### config.mk
export PLATFORM = ihp-sg13g2
export DESIGN_NAME = instr_fetch_unit_flat
export DESIGN_NICKNAME = d
export VERILOG_FILES = /design/src/rtl/instr_fetch_unit_if.sv /design/src/rtl/instr_fetch_unit.sv /design/src/flat_wrapper.sv
export SDC_FILE = /design/constraint.sdc
export NUM_CORES = 1
export LEC_CHECK = 0
export BUFFER_PORTS_ARGS = -buffer_cell sg13g2_buf_2
export CAP_MARGIN = 30
export CORE_UTILIZATION = 45
export DETAILED_ROUTE_END_ITERATION = 8
export GPL_ROUTABILITY_DRIVEN = 0
export PLACE_DENSITY = 0.77
export SYNTH_ARGS = -nofsm -noshare
export SYNTH_HDL_FRONTEND = slang
export SYNTH_SLANG_ARGS = --single-unit
export TNS_END_PERCENT = 10
### constraint.sdc
create_clock -name CLK -period 2.5 [get_ports CLK]
set_input_delay 0.625 -clock CLK [delete_from_list [all_inputs] [get_ports CLK]]
set_output_delay 0.625 -clock CLK [all_outputs]
set_load 0.01 [all_outputs]
### src/rtl/instr_fetch_unit_if.sv
// Fetch-unit bundle: PC request side, byte-wide instruction memory
// side and the decode handshake, as one interface with two views.
interface instr_fetch_unit_if;
    logic [15:0] pc_addr;
    logic        fetch_req;
    logic        flush;
    logic [15:0] mem_addr;
    logic        mem_rd;
    logic [7:0]  mem_rdata;
    logic        mem_ready;
    logic [15:0] instr;
    logic        instr_valid;
    logic        instr_ready;
    logic        pc_wre;
    logic        misalign_err;
    logic        timeout_err;

    modport slave (
        input  pc_addr,
        input  fetch_req,
        input  flush,
        input  mem_rdata,
        input  mem_ready,
        input  instr_ready,
        output mem_addr,
        output mem_rd,
        output instr,
        output instr_valid,
        output pc_wre,
        output misalign_err,
        output timeout_err
    );

    modport master (
        output pc_addr,
        output fetch_req,
        output flush,
        output mem_rdata,
        output mem_ready,
        output instr_ready,
        input  mem_addr,
        input  mem_rd,
        input  instr,
        input  instr_valid,
        input  pc_wre,
        input  misalign_err,
        input  timeout_err
    );
endinterface

### src/rtl/instr_fetch_unit.sv
// Two-read instruction fetch from byte-wide memory with a decode
// handshake and a one-cycle PC write-enable after acceptance.
module instr_fetch_unit #(
    parameter int TIMEOUT       = 64,
    parameter bit LITTLE_ENDIAN = 1'b1
) (
    input  logic               CLK,
    input  logic               RESET,
    instr_fetch_unit_if.slave  bus
);

    localparam logic [2:0] S_IDLE  = 3'd0;
    localparam logic [2:0] S_RD_LO = 3'd1;
    localparam logic [2:0] S_RD_HI = 3'd2;
    localparam logic [2:0] S_HOLD  = 3'd3;
    localparam logic [2:0] S_ERR   = 3'd4;

    localparam logic [7:0] LP_LAST = 8'(TIMEOUT - 1);

    logic [2:0]  r_state;
    logic [15:0] r_addr;
    logic        r_rd;
    logic [7:0]  r_lo;
    logic [15:0] r_instr;
    logic        r_valid;
    logic        r_wre;
    logic        r_mis;
    logic        r_to;
    logic [7:0]  r_wait;

    logic        w_tmo;
    logic [15:0] w_word;

    assign w_tmo = !bus.mem_ready && (r_wait == LP_LAST);

    // r_lo holds the even-address byte; its placement depends on order
    assign w_word = LITTLE_ENDIAN ? {bus.mem_rdata, r_lo}
                                  : {r_lo, bus.mem_rdata};

    always_ff @(posedge CLK or negedge RESET) begin
        if (!RESET) begin
            r_state <= S_IDLE;
            r_addr  <= 16'h0000;
            r_rd    <= 1'b0;
            r_lo    <= 8'h00;
            r_instr <= 16'h0000;
            r_valid <= 1'b0;
            r_wre   <= 1'b0;
            r_mis   <= 1'b0;
            r_to    <= 1'b0;
            r_wait  <= 8'h00;
        end else begin
            r_wre <= 1'b0;
            if (bus.flush) begin
                r_state <= S_IDLE;
                r_rd    <= 1'b0;
                r_valid <= 1'b0;
                r_mis   <= 1'b0;
                r_to    <= 1'b0;
                r_wait  <= 8'h00;
            end else begin
                unique case (r_state)
                    S_IDLE: begin
                        if (bus.fetch_req) begin
                            if (bus.pc_addr[0]) begin
                                r_state <= S_ERR;
                                r_mis   <= 1'b1;
                            end else begin
                                r_state <= S_RD_LO;
                                r_addr  <= bus.pc_addr;
                                r_rd    <= 1'b1;
                                r_wait  <= 8'h00;
                            end
                        end
                    end
                    S_RD_LO: begin
                        if (bus.mem_ready) begin
                            r_lo    <= bus.mem_rdata;
                            r_addr  <= {r_addr[15:1], 1'b1};
                            r_state <= S_RD_HI;
                            r_wait  <= 8'h00;
                        end else if (w_tmo) begin
                            r_rd    <= 1'b0;
                            r_to    <= 1'b1;
                            r_state <= S_ERR;
                            r_wait  <= 8'h00;
                        end else begin
                            r_wait  <= r_wait + 8'h01;
                        end
                    end
                    S_RD_HI: begin
                        if (bus.mem_ready) begin
                            r_instr <= w_word;
                            r_rd    <= 1'b0;
                            r_valid <= 1'b1;
                            r_state <= S_HOLD;
                            r_wait  <= 8'h00;
                        end else if (w_tmo) begin
                            r_rd    <= 1'b0;
                            r_to    <= 1'b1;
                            r_state <= S_ERR;
                            r_wait  <= 8'h00;
                        end else begin
                            r_wait  <= r_wait + 8'h01;
                        end
                    end
                    S_HOLD: begin
                        if (bus.instr_ready) begin
                            r_valid <= 1'b0;
                            r_wre   <= 1'b1;
                            r_state <= S_IDLE;
                        end
                    end
                    S_ERR: begin
                        r_rd <= 1'b0;
                    end
                    default: begin
                        r_state <= S_IDLE;
                        r_rd    <= 1'b0;
                        r_valid <= 1'b0;
                    end
                endcase
            end
        end
    end

    assign bus.mem_addr     = r_addr;
    assign bus.mem_rd       = r_rd;
    assign bus.instr        = r_instr;
    assign bus.instr_valid  = r_valid;
    assign bus.pc_wre       = r_wre;
    assign bus.misalign_err = r_mis;
    assign bus.timeout_err  = r_to;

endmodule

### src/flat_wrapper.sv
// flat-port wrapper written by rule: the top's interface ports become plain ports
module instr_fetch_unit_flat 
#(
    parameter int TIMEOUT       = 64,
    parameter bit LITTLE_ENDIAN = 1'b1
)
  (CLK, RESET, bus_pc_addr, bus_fetch_req, bus_flush, bus_mem_rdata, bus_mem_ready, bus_instr_ready, bus_mem_addr, bus_mem_rd, bus_instr, bus_instr_valid, bus_pc_wre, bus_misalign_err, bus_timeout_err);
  instr_fetch_unit_if bus_i ();
  input  logic CLK;
  input  logic RESET;
  input wire logic [$bits(bus_i.pc_addr)-1:0] bus_pc_addr;
  input wire logic [$bits(bus_i.fetch_req)-1:0] bus_fetch_req;
  input wire logic [$bits(bus_i.flush)-1:0] bus_flush;
  input wire logic [$bits(bus_i.mem_rdata)-1:0] bus_mem_rdata;
  input wire logic [$bits(bus_i.mem_ready)-1:0] bus_mem_ready;
  input wire logic [$bits(bus_i.instr_ready)-1:0] bus_instr_ready;
  output wire logic [$bits(bus_i.mem_addr)-1:0] bus_mem_addr;
  output wire logic [$bits(bus_i.mem_rd)-1:0] bus_mem_rd;
  output wire logic [$bits(bus_i.instr)-1:0] bus_instr;
  output wire logic [$bits(bus_i.instr_valid)-1:0] bus_instr_valid;
  output wire logic [$bits(bus_i.pc_wre)-1:0] bus_pc_wre;
  output wire logic [$bits(bus_i.misalign_err)-1:0] bus_misalign_err;
  output wire logic [$bits(bus_i.timeout_err)-1:0] bus_timeout_err;
  assign bus_i.pc_addr = bus_pc_addr;
  assign bus_i.fetch_req = bus_fetch_req;
  assign bus_i.flush = bus_flush;
  assign bus_i.mem_rdata = bus_mem_rdata;
  assign bus_i.mem_ready = bus_mem_ready;
  assign bus_i.instr_ready = bus_instr_ready;
  assign bus_mem_addr = bus_i.mem_addr;
  assign bus_mem_rd = bus_i.mem_rd;
  assign bus_instr = bus_i.instr;
  assign bus_instr_valid = bus_i.instr_valid;
  assign bus_pc_wre = bus_i.pc_wre;
  assign bus_misalign_err = bus_i.misalign_err;
  assign bus_timeout_err = bus_i.timeout_err;
  instr_fetch_unit #(.TIMEOUT(TIMEOUT), .LITTLE_ENDIAN(LITTLE_ENDIAN)) u_core (.CLK(CLK), .RESET(RESET), .bus(bus_i));
endmodule
# --- Yosys cells after proc, flatten, opt, wreduce, memory -nomap -nowiden ---
# Index checks and enable logic that the tools add are counted.
totals:
  reg_bits: 56
  in_bits: 30
  output_inout_bits: 37
  elab_cells: 94
op_classes:
  add_sub_neg: 1
  n_eq_ne: 17
  mux: 40
  n_bitwise: 3
  n_reduce_logical: 22
op_table:
  columns: ["operator", "n"]
  rows:
  - ["two-way mux 8 bit", 5]
  - ["two-way mux 16 bit", 2]
  - ["one-hot mux 16 bit (2 select lines)", 1]
  - ["two-way mux 1 bit", 21]
  - ["two-way mux 3 bit", 7]
  - ["AND reduction 3 bit", 7]
  - ["one-hot mux 8 bit (2 select lines)", 1]
  - ["inequality test 3 bit (second input constant)", 5]
  - ["one-hot mux 3 bit (5 select lines)", 1]
  - ["inequality test 2 bit (second input constant)", 6]
  - ["nonzero test 2 bit", 6]
  - ["AND reduction 5 bit", 2]
  - ["adder 8 x 1 -> 8 bit (second input constant)", 1]
  - ["== test 8 x 6 -> 1 bit (second input constant)", 1]
  - ["== test 3 x 2 -> 1 bit (second input constant)", 2]
  - ["one-hot mux 1 bit (4 select lines)", 1]
  - ["AND reduction 4 bit", 1]
  - ["== test 3 x 1 -> 1 bit (second input constant)", 1]
  - ["== test 3 bit (second input constant)", 1]
  - ["logical NOT 3 bit", 1]
  - ["inverter 1 bit", 3]
  - ["one-hot mux 1 bit (3 select lines)", 1]
  - ["nonzero test 3 bit", 1]
  - ["OR reduction 3 bit", 1]
  - ["other kinds (4)", 4]

# --- Logic depth before layout (Yosys ltp) ---
# Gate-level depths: netlist of the first run.
depth:
  word_depth: 6
  ltp_mapped: 7

# --- Worst setup path after synthesis of the first run ---
# Ideal clock, no wire load.
synth_timing:
  kind: "input-to-reg"
  startpoint: "input bus_flush"
  endpoint: "register u_core.r_instr[0], in the netlist u_core.bus.instr[0]"
  arrival_ns: 1.274
  setup_slack_ns: 1.108
  path_stages: 6
  n_path_buf: 3
  path_cell_list: "buf_4 nor2_2 nand4_1 buf_4 buf_8 mux2_1"
synth_via:
  elab_chain_cells: 2
synth_lines:
  columns: ["element", "line_no", "rtl"]
  rows:
  - ["start, declared", "flat_wrapper.sv:13", "input wire logic [$bits(bus_i.flush)-1:0] bus_flush;"]
  - ["inverter 1 bit (no line)", null, null]
  - ["AND reduction 3 bit (no line)", null, null]
  - ["end signal, assigned", "instr_fetch_unit.sv:93", "r_instr <= w_word;"]
  - ["end, declared", "instr_fetch_unit.sv:24", "logic [15:0] r_instr;"]
# Every way passes these cells.
# A chain may end at the register's enable or synchronous reset.

# --- Worst setup path in the final report of the first run ---
layout_timing:
  startpoint: "input bus_flush"
  endpoint: "register u_core.r_instr[3], in the netlist u_core.bus.instr[3]"
# Same word-level chain as after synthesis.

==> results_dict.tcl, run 1 <==
set metrics [dict create \
    die_x_um 136 \
    tap_cells 0 \
    max_cap_violations 0 \
    placeableCoreArea_mm2 0.00991 \
    worst_setup_hold_path_clk_slew_ns 0.05 \
    antenna-diode-count 0 \
    wire_length_of_the_first_global_routing_pass_mm 12.9 \
    initial_core_util_pct 46.8 \
    synth_area_leader_cell "dfrbpq_1" \
    synth_largest_type_area_fraction_pct 59.2 \
    vias 1985 \
    final_cell_mix "buf_2, dfrbpq_1, nand2_1, o21ai_1, mux2_1" \
    number_of_hold_buffers_added_after_cts 0 \
    ctsRootBufferMaster "buf_4" \
    boundaryPins 67 \
    metal4_usage_pct 0 \
    via_density_per_instance 6.03 \
    worst_ep_arrival_time_ns 1.76 \
    detailedRoute.firstIterationViolations 78 \
    unrepaired_setup_endpoints_after_global_routing "false" \
    grt_pass1_vias 2023 \
    detailed_place_hpwl_mm 6.61 \
    timing.final.crit_share_pct 65.9 \
    critPathKind "primary input to flop" \
    outcome "completed" \
    cp_max_fanout 8 \
    post_synth.cell_area_avg_um2 18.8 \
    num_rows 26 \
    worstSkewPairLatency_ns 0.24 \
    p_per_area_mw_per_mm2 503 \
    num-nets-final 361 \
    mostFrequentLayoutCell "buf_2" \
    finalSetupTns_ns 0 \
    grt_remaining_overflow 0 \
    tritoncts "done" \
    share_of_post_route_cells_with_drive_strength_above_1_pct 23.4 \
    syn-cell-area_mm2 0.00463 \
    layout-area-overhead-vs-synth_pct 15.7 \
    max-vdd-ir-drop_uv 4450 \
    max_clock_freq_mhz 607 \
    synth-warning-count 1 \
    number_of_clock_sinks_seen_by_cts 56 \
    die_area_mm2 0.0186 \
    cts_inserted_buffers 9 \
    global_route.peak_usage_layer "Metal2" \
    final-max-slew-violation-count 0 \
    wirelength_mm 8.37 \
    port-buffer-count 66 \
    finalSetupViolations 0 \
    synth_area_leaders "dfrbpq_1, mux2_1, o21ai_1, nand2_1, nor2_1" \
    timing.critical_path.required_ns 2.62 \
    cp_launch_type "primary input" \
    place_ws_ns 0.613 \
    post_synth_net_total 277 \
    postLayoutCoreUtil_pct 54.1 \
    hold_path_class "flop to flop" \
    drtPass1Iterations 5 \
    ctsHtreeMaxLevel 3 \
    placed_instance_area_mm2 0.00523 \
    finalHoldViolCount 0 \
    finalPower_mw 2.70 \
    max_slew_margin_pct 78.2 \
    cts_repair_resize_count 0 \
    pins_over_their_fanout_limit 0 \
    antenna_found_initial 0 \
    timing.final.crit_period_ns 1.65 \
    chip_height_um 136 \
    static-leakage-power_nw 314 \
    grt.metal2_usage_pct 15.8 \
    post_synth_num_cell_types 24 \
    setup_fix_bufs_post_cts 0 \
    largest_net_degree_at_the_start_of_global_routing 9 \
    synth.yosys.seq_area_share_pct 59.2 \
    ys_ff_latch 56 \
    grt_util_metal3_pct 9.83 \
    post-route-drc-count 0 \
    final_worst_slack_ns 0.854 \
    clk_path_buf_depth 2 \
    wl_per_cell_um 25.5 \
    detail-route-antenna-nets 0 \
    syn_inst 247 \
    clock_skew_ns 0.00504 \
    worst-slew-pin-transition_ns 0.547 \
    grt_use_total_pct 6.24 \
    critPathCaptureType "flop" \
    postLayoutCellArea_mm2 0.00536 \
]
[flip-flops by register name, indices dropped and copies added, names as in the netlist]
register,count
u_core.bus.pc_wre,1
u_core.bus.timeout_err,1
u_core.r_state,3
u_core.bus.misalign_err,1
u_core.bus.instr,16
u_core.bus.mem_addr,16
u_core.bus.mem_rd,1
u_core.r_wait,8
u_core.bus.instr_valid,1
u_core.r_lo,8
[path summary, 6_finish.rpt]
| kind | cells after the start | slack [ns] | from | endpoint |
|---|---|---|---|---|
| max in group asynchronous | 3 | 1.31 | RESET | u_core.bus.instr[3]$_DFFE_PN0P_ |
| hold / removal | 2 | 0.29 | u_core.bus.mem_addr[5]$_DFFE_PN0P_ | u_core.bus.mem_addr[5]$_DFFE_PN0P_ |
| hold reg to reg | 2 | 0.29 | u_core.bus.mem_addr[5]$_DFFE_PN0P_ | u_core.bus.mem_addr[5]$_DFFE_PN0P_ |
| setup / recovery | 5 | 0.85 | bus_flush | u_core.bus.instr[3]$_DFFE_PN0P_ |
| setup reg to reg | 5 | 1.01 | u_core.r_state[0]$_DFFE_PN0P_ | u_core.bus.instr[3]$_DFFE_PN0P_ |
| min in group asynchronous | 1 | 0.63 | RESET | u_core.bus.mem_addr[15]$_DFFE_PN0P_ |
[cells in the mapped netlist (all sizes together)]
| cell | instances |
|---|---|
| dfrbpq | 56 |
| nand4 | 4 |
| nand2 | 44 |
| inv | 4 |
| nor2b | 5 |
| or2 | 2 |
| a221oi | 1 |
| nand3 | 11 |
| a22oi | 1 |
| and2 | 6 |
| nor2 | 15 |
| nor3 | 4 |
| nand2b | 4 |
| a21oi | 11 |
| o21ai | 37 |
| nand3b | 2 |
| mux2 | 24 |
| buf | 15 |
| xor2 | 1 |
[cell families after synthesis]
| kind of cell | after synthesis | synth area share (%) |
|---|---|---|
| DFF | 56 | 59.2 |
| xor gates and xnor gates | 1 | 0.313 |
| and+or+nand+nor | 97 | 17.1 |
| AOI/OAI and AO/OA | 50 | 10.1 |
| muxes | 24 | 9.40 |
| buffers and inverters | 19 | 3.92 |
[per-layer routing]
layer | wire length [um] | vias to the layer above
Metal5 | 11 | -
Metal4 | 82 | 4
Metal3 | 3770 | 31
Metal2 | 4510 | 892
Metal1 | - | 1058
[report_power, final]
| part | switching, mW | internal, mW |
|---|---|---|
| Sequential | 0.112 | 1.63 |
| Combinational | 0.327 | 0.310 |
| Clock | 0.182 | 0.133 |
| Total | 0.621 | 2.08 |
[final cells by class]
type | count | area, um2
Inverter | 4 | 21.8
Multi-Input combinational cell | 172 | 1710
Sequential cell | 56 | 2740
Fill cell | 535 | 4550
Clock buffer | 9 | 131
Timing Repair Buffer | 88 | 758
[per-stage QoR]
step,hold slack [ns],std cells
after global routing,0.310,329
final,0.286,329
after floorplan,0.272,247
after global placement,0.272,320
after CTS,0.289,329
after detailed placement,0.276,320
[worst max-delay path: stages]
cell and delay [ns]:
buf_2 0.10, nor2_2 0.15, nand4_1 0.50, buf_1 0.23, mux2_1 0.15
Power figures use the tool's default switching activity.
==> run 2, diff against run 1 <==
==> constraint.sdc (replaced) <==
create_clock -name CLK -period 1.6 [get_ports CLK]
set_input_delay 0.4 -clock CLK [delete_from_list [all_inputs] [get_ports CLK]]
set_output_delay 0.4 -clock CLK [all_outputs]
set_load 0.01 [all_outputs]
==> run 2 against run 1 <==
  * Sequential share of layout area fell by 0.62 points
  * Register-to-register slack got worse by 0.63 ns
  * First-iteration DRC count rose by 110%
  * Final cell count rose by 2.4%
  * Die area did not move
  * Flip-flop and latch count did not move
  * Highest routed layer is now Metal4
  * Clock power rose by 52%
  * Largest power group unchanged
  * Critical path depth rose by 1
  * Setup slack got worse by 0.47 ns
  * Via count rose by 0.15%
  * Clock skew rose by 0.00072 ns
  * Worst hold slack got worse by 0.0013 ns
==> results_dict.tcl, run 2 (same netlist as run 1, synthesis figures left out) <==
set metrics [dict create \
    outcome "completed" \
    vias 1988 \
    placeableCoreArea_mm2 0.00991 \
    num-fill-cells 562 \
    port-buffer-count 66 \
    detail-route-antenna-nets 0 \
    postLayoutCoreUtil_pct 54.8 \
    worst_ep_arrival_time_ns 1.34 \
    boundaryPins 67 \
    number_of_clock_sinks_seen_by_cts 56 \
    power_frac_comb_pct 24.1 \
    crit_path_cell_trace "buf_2 > or2_1 > o21ai_1 > nor2_1 > o21ai_1 > o21ai_1" \
    routed-wl-metal4_um 123 \
    crit_buf_inv 1 \
    critPathCaptureType "flop" \
    critical-path-max-stage-delay_ns 0.28 \
    final_cell_mix "buf_2, dfrbpq_1, nand2_1, o21ai_1, buf_1" \
    antenna-diode-count 0 \
    timing.final.crit_period_ns 1.22 \
    initial_core_util_pct 46.8 \
    num_rows 26 \
    worst-slew-pin-transition_ns 0.322 \
    tap_cells 0 \
    wire_length_of_the_first_global_routing_pass_mm 12.9 \
    wirelength_mm 8.41 \
    static-leakage-power_nw 307 \
    share_of_post_route_cells_with_drive_strength_above_1_pct 24.0 \
    finalHoldViolCount 0 \
    max_clock_freq_mhz 819 \
    cp_launch_type "flop" \
    max_cap_violations 0 \
    pins_over_their_fanout_limit 0 \
    ctsRootBufferMaster "buf_4" \
    postLayoutCellArea_mm2 0.00543 \
    tritoncts "done" \
    place_ws_ns 0.225 \
    num-nets-final 369 \
    hold_path_class "flop to flop" \
    mostFrequentLayoutCell "buf_2" \
    setup_fix_bufs_post_cts 0 \
    critPathKind "flop to flop" \
    layout-area-overhead-vs-synth_pct 17.2 \
    grt_remaining_overflow 0 \
    cts_repair_resize_count 0 \
    seqPwrFrac_pct 64.5 \
    timing.final.crit_share_pct 76.3 \
    switching_share_pct 22.9 \
    clk_path_buf_depth 2 \
    die_area_mm2 0.0186 \
    unrepaired_setup_endpoints_after_global_routing "false" \
    p_per_area_mw_per_mm2 779 \
    die_x_um 136 \
    largest_net_degree_at_the_start_of_global_routing 9 \
    internal_power_mw 3.26 \
    placed_cells 328 \
    metal3RoutedLength_mm 3.61 \
    critical_path.top_delay_family "compound AO/OA/AOI/OAI gates" \
    max-vdd-ir-drop_uv 13800 \
    cp_max_fanout 8 \
    post-route-drc-count 0 \
    finalSetupTns_ns 0 \
    final.hold.worst_slack_ns 0.285 \
    wire_length_on_metal2_mm 4.68 \
    placed_instance_area_mm2 0.00530 \
    ctsHtreeMaxLevel 3 \
    finalPower_mw 4.23 \
    number_of_hold_buffers_added_after_cts 0 \
    wl_per_cell_um 25.0 \
    grt_pass1_vias 2030 \
    crit_path_frequent_cell "o21ai_1" \
    via_density_per_instance 5.90 \
    chip_height_um 136 \
    timing.critical_path.required_ns 1.72 \
    worst_setup_hold_path_clk_slew_ns 0.05 \
    switching_power_mw 0.969 \
    antenna_found_initial 0 \
    cts_inserted_buffers 9 \
    clock_skew_ns 0.00576 \
    finalSetupViolations 0 \
    final_worst_slack_ns 0.379 \
    layout.cells.non_filler 337 \
    detailedRoute.firstIterationViolations 160 \
    crit_path_top_delay_cell "o21ai_1" \
    final-max-slew-violation-count 0 \
    worstSkewPairLatency_ns 0.24 \
    setup.reg_to_reg.worst_slack_ns 0.38 \
    detailed_place_hpwl_mm 6.78 \
    power.clock.fraction_pct 11.3 \
    max_slew_margin_pct 87.2 \
    drtPass1Iterations 4 \
    grt_use_total_pct 6.36 \
]
## run 2: worst paths after layout
| path | start | end | depth (start not counted) |
|---|---|---|---|
| hold reg to reg | u_core.bus.mem_addr[10]$_DFFE_PN0P_ | u_core.bus.mem_addr[10]$_DFFE_PN0P_ | 2 |
| min in group asynchronous | RESET | u_core.r_wait[1]$_DFFE_PN0P_ | 1 |
| setup / recovery | u_core.r_state[1]$_DFFE_PN0P_ | u_core.r_wait[2]$_DFFE_PN0P_ | 6 |
| max in group asynchronous | RESET | u_core.bus.instr[6]$_DFFE_PN0P_ | 3 |
| hold / removal | u_core.bus.mem_addr[10]$_DFFE_PN0P_ | u_core.bus.mem_addr[10]$_DFFE_PN0P_ | 2 |
| setup reg to reg | u_core.r_state[1]$_DFFE_PN0P_ | u_core.r_wait[2]$_DFFE_PN0P_ | 6 |
## run 2: worst reg2reg max path, delay by kind of cell, from the launching register on
kind	cells	stage delay [ns]
AO/OA/AOI/OAI	3	0.46
buffers and inverters	1	0.15
flip-flops	1	0.25
AND/OR/NAND/NOR	2	0.25
## run 2: area by class of cell
cell class | count | area [um2] | area share (%)
Clock buffer | 9 | 131 | 2.41
Inverter | 4 | 21.8 | 0.401
Multi-Input combinational cell | 172 | 1710 | 31.5
Sequential cell | 56 | 2740 | 50.6
Timing Repair Buffer | 96 | 824 | 15.2
## run 2: power groups by stage
stage | Sequential [mW] | Clock (mW) | Combinational [mW]
floorplan | 2.79 | 0 | 0.533
CTS | 2.74 | 0.497 | 1.03
detailed placement | 2.76 | 0 | 1.03
global route | 2.78 | 0.546 | 1.13
global placement | 2.75 | 0 | 1.00
finish | 2.73 | 0.480 | 1.02
## run 2: routing by layer
layer | GRT usage (%) | share of wire, %
Metal5 | 0 | 0
Metal4 | 0 | 1.5
Metal3 | 9.58 | 43
Metal2 | 16.7 | 56
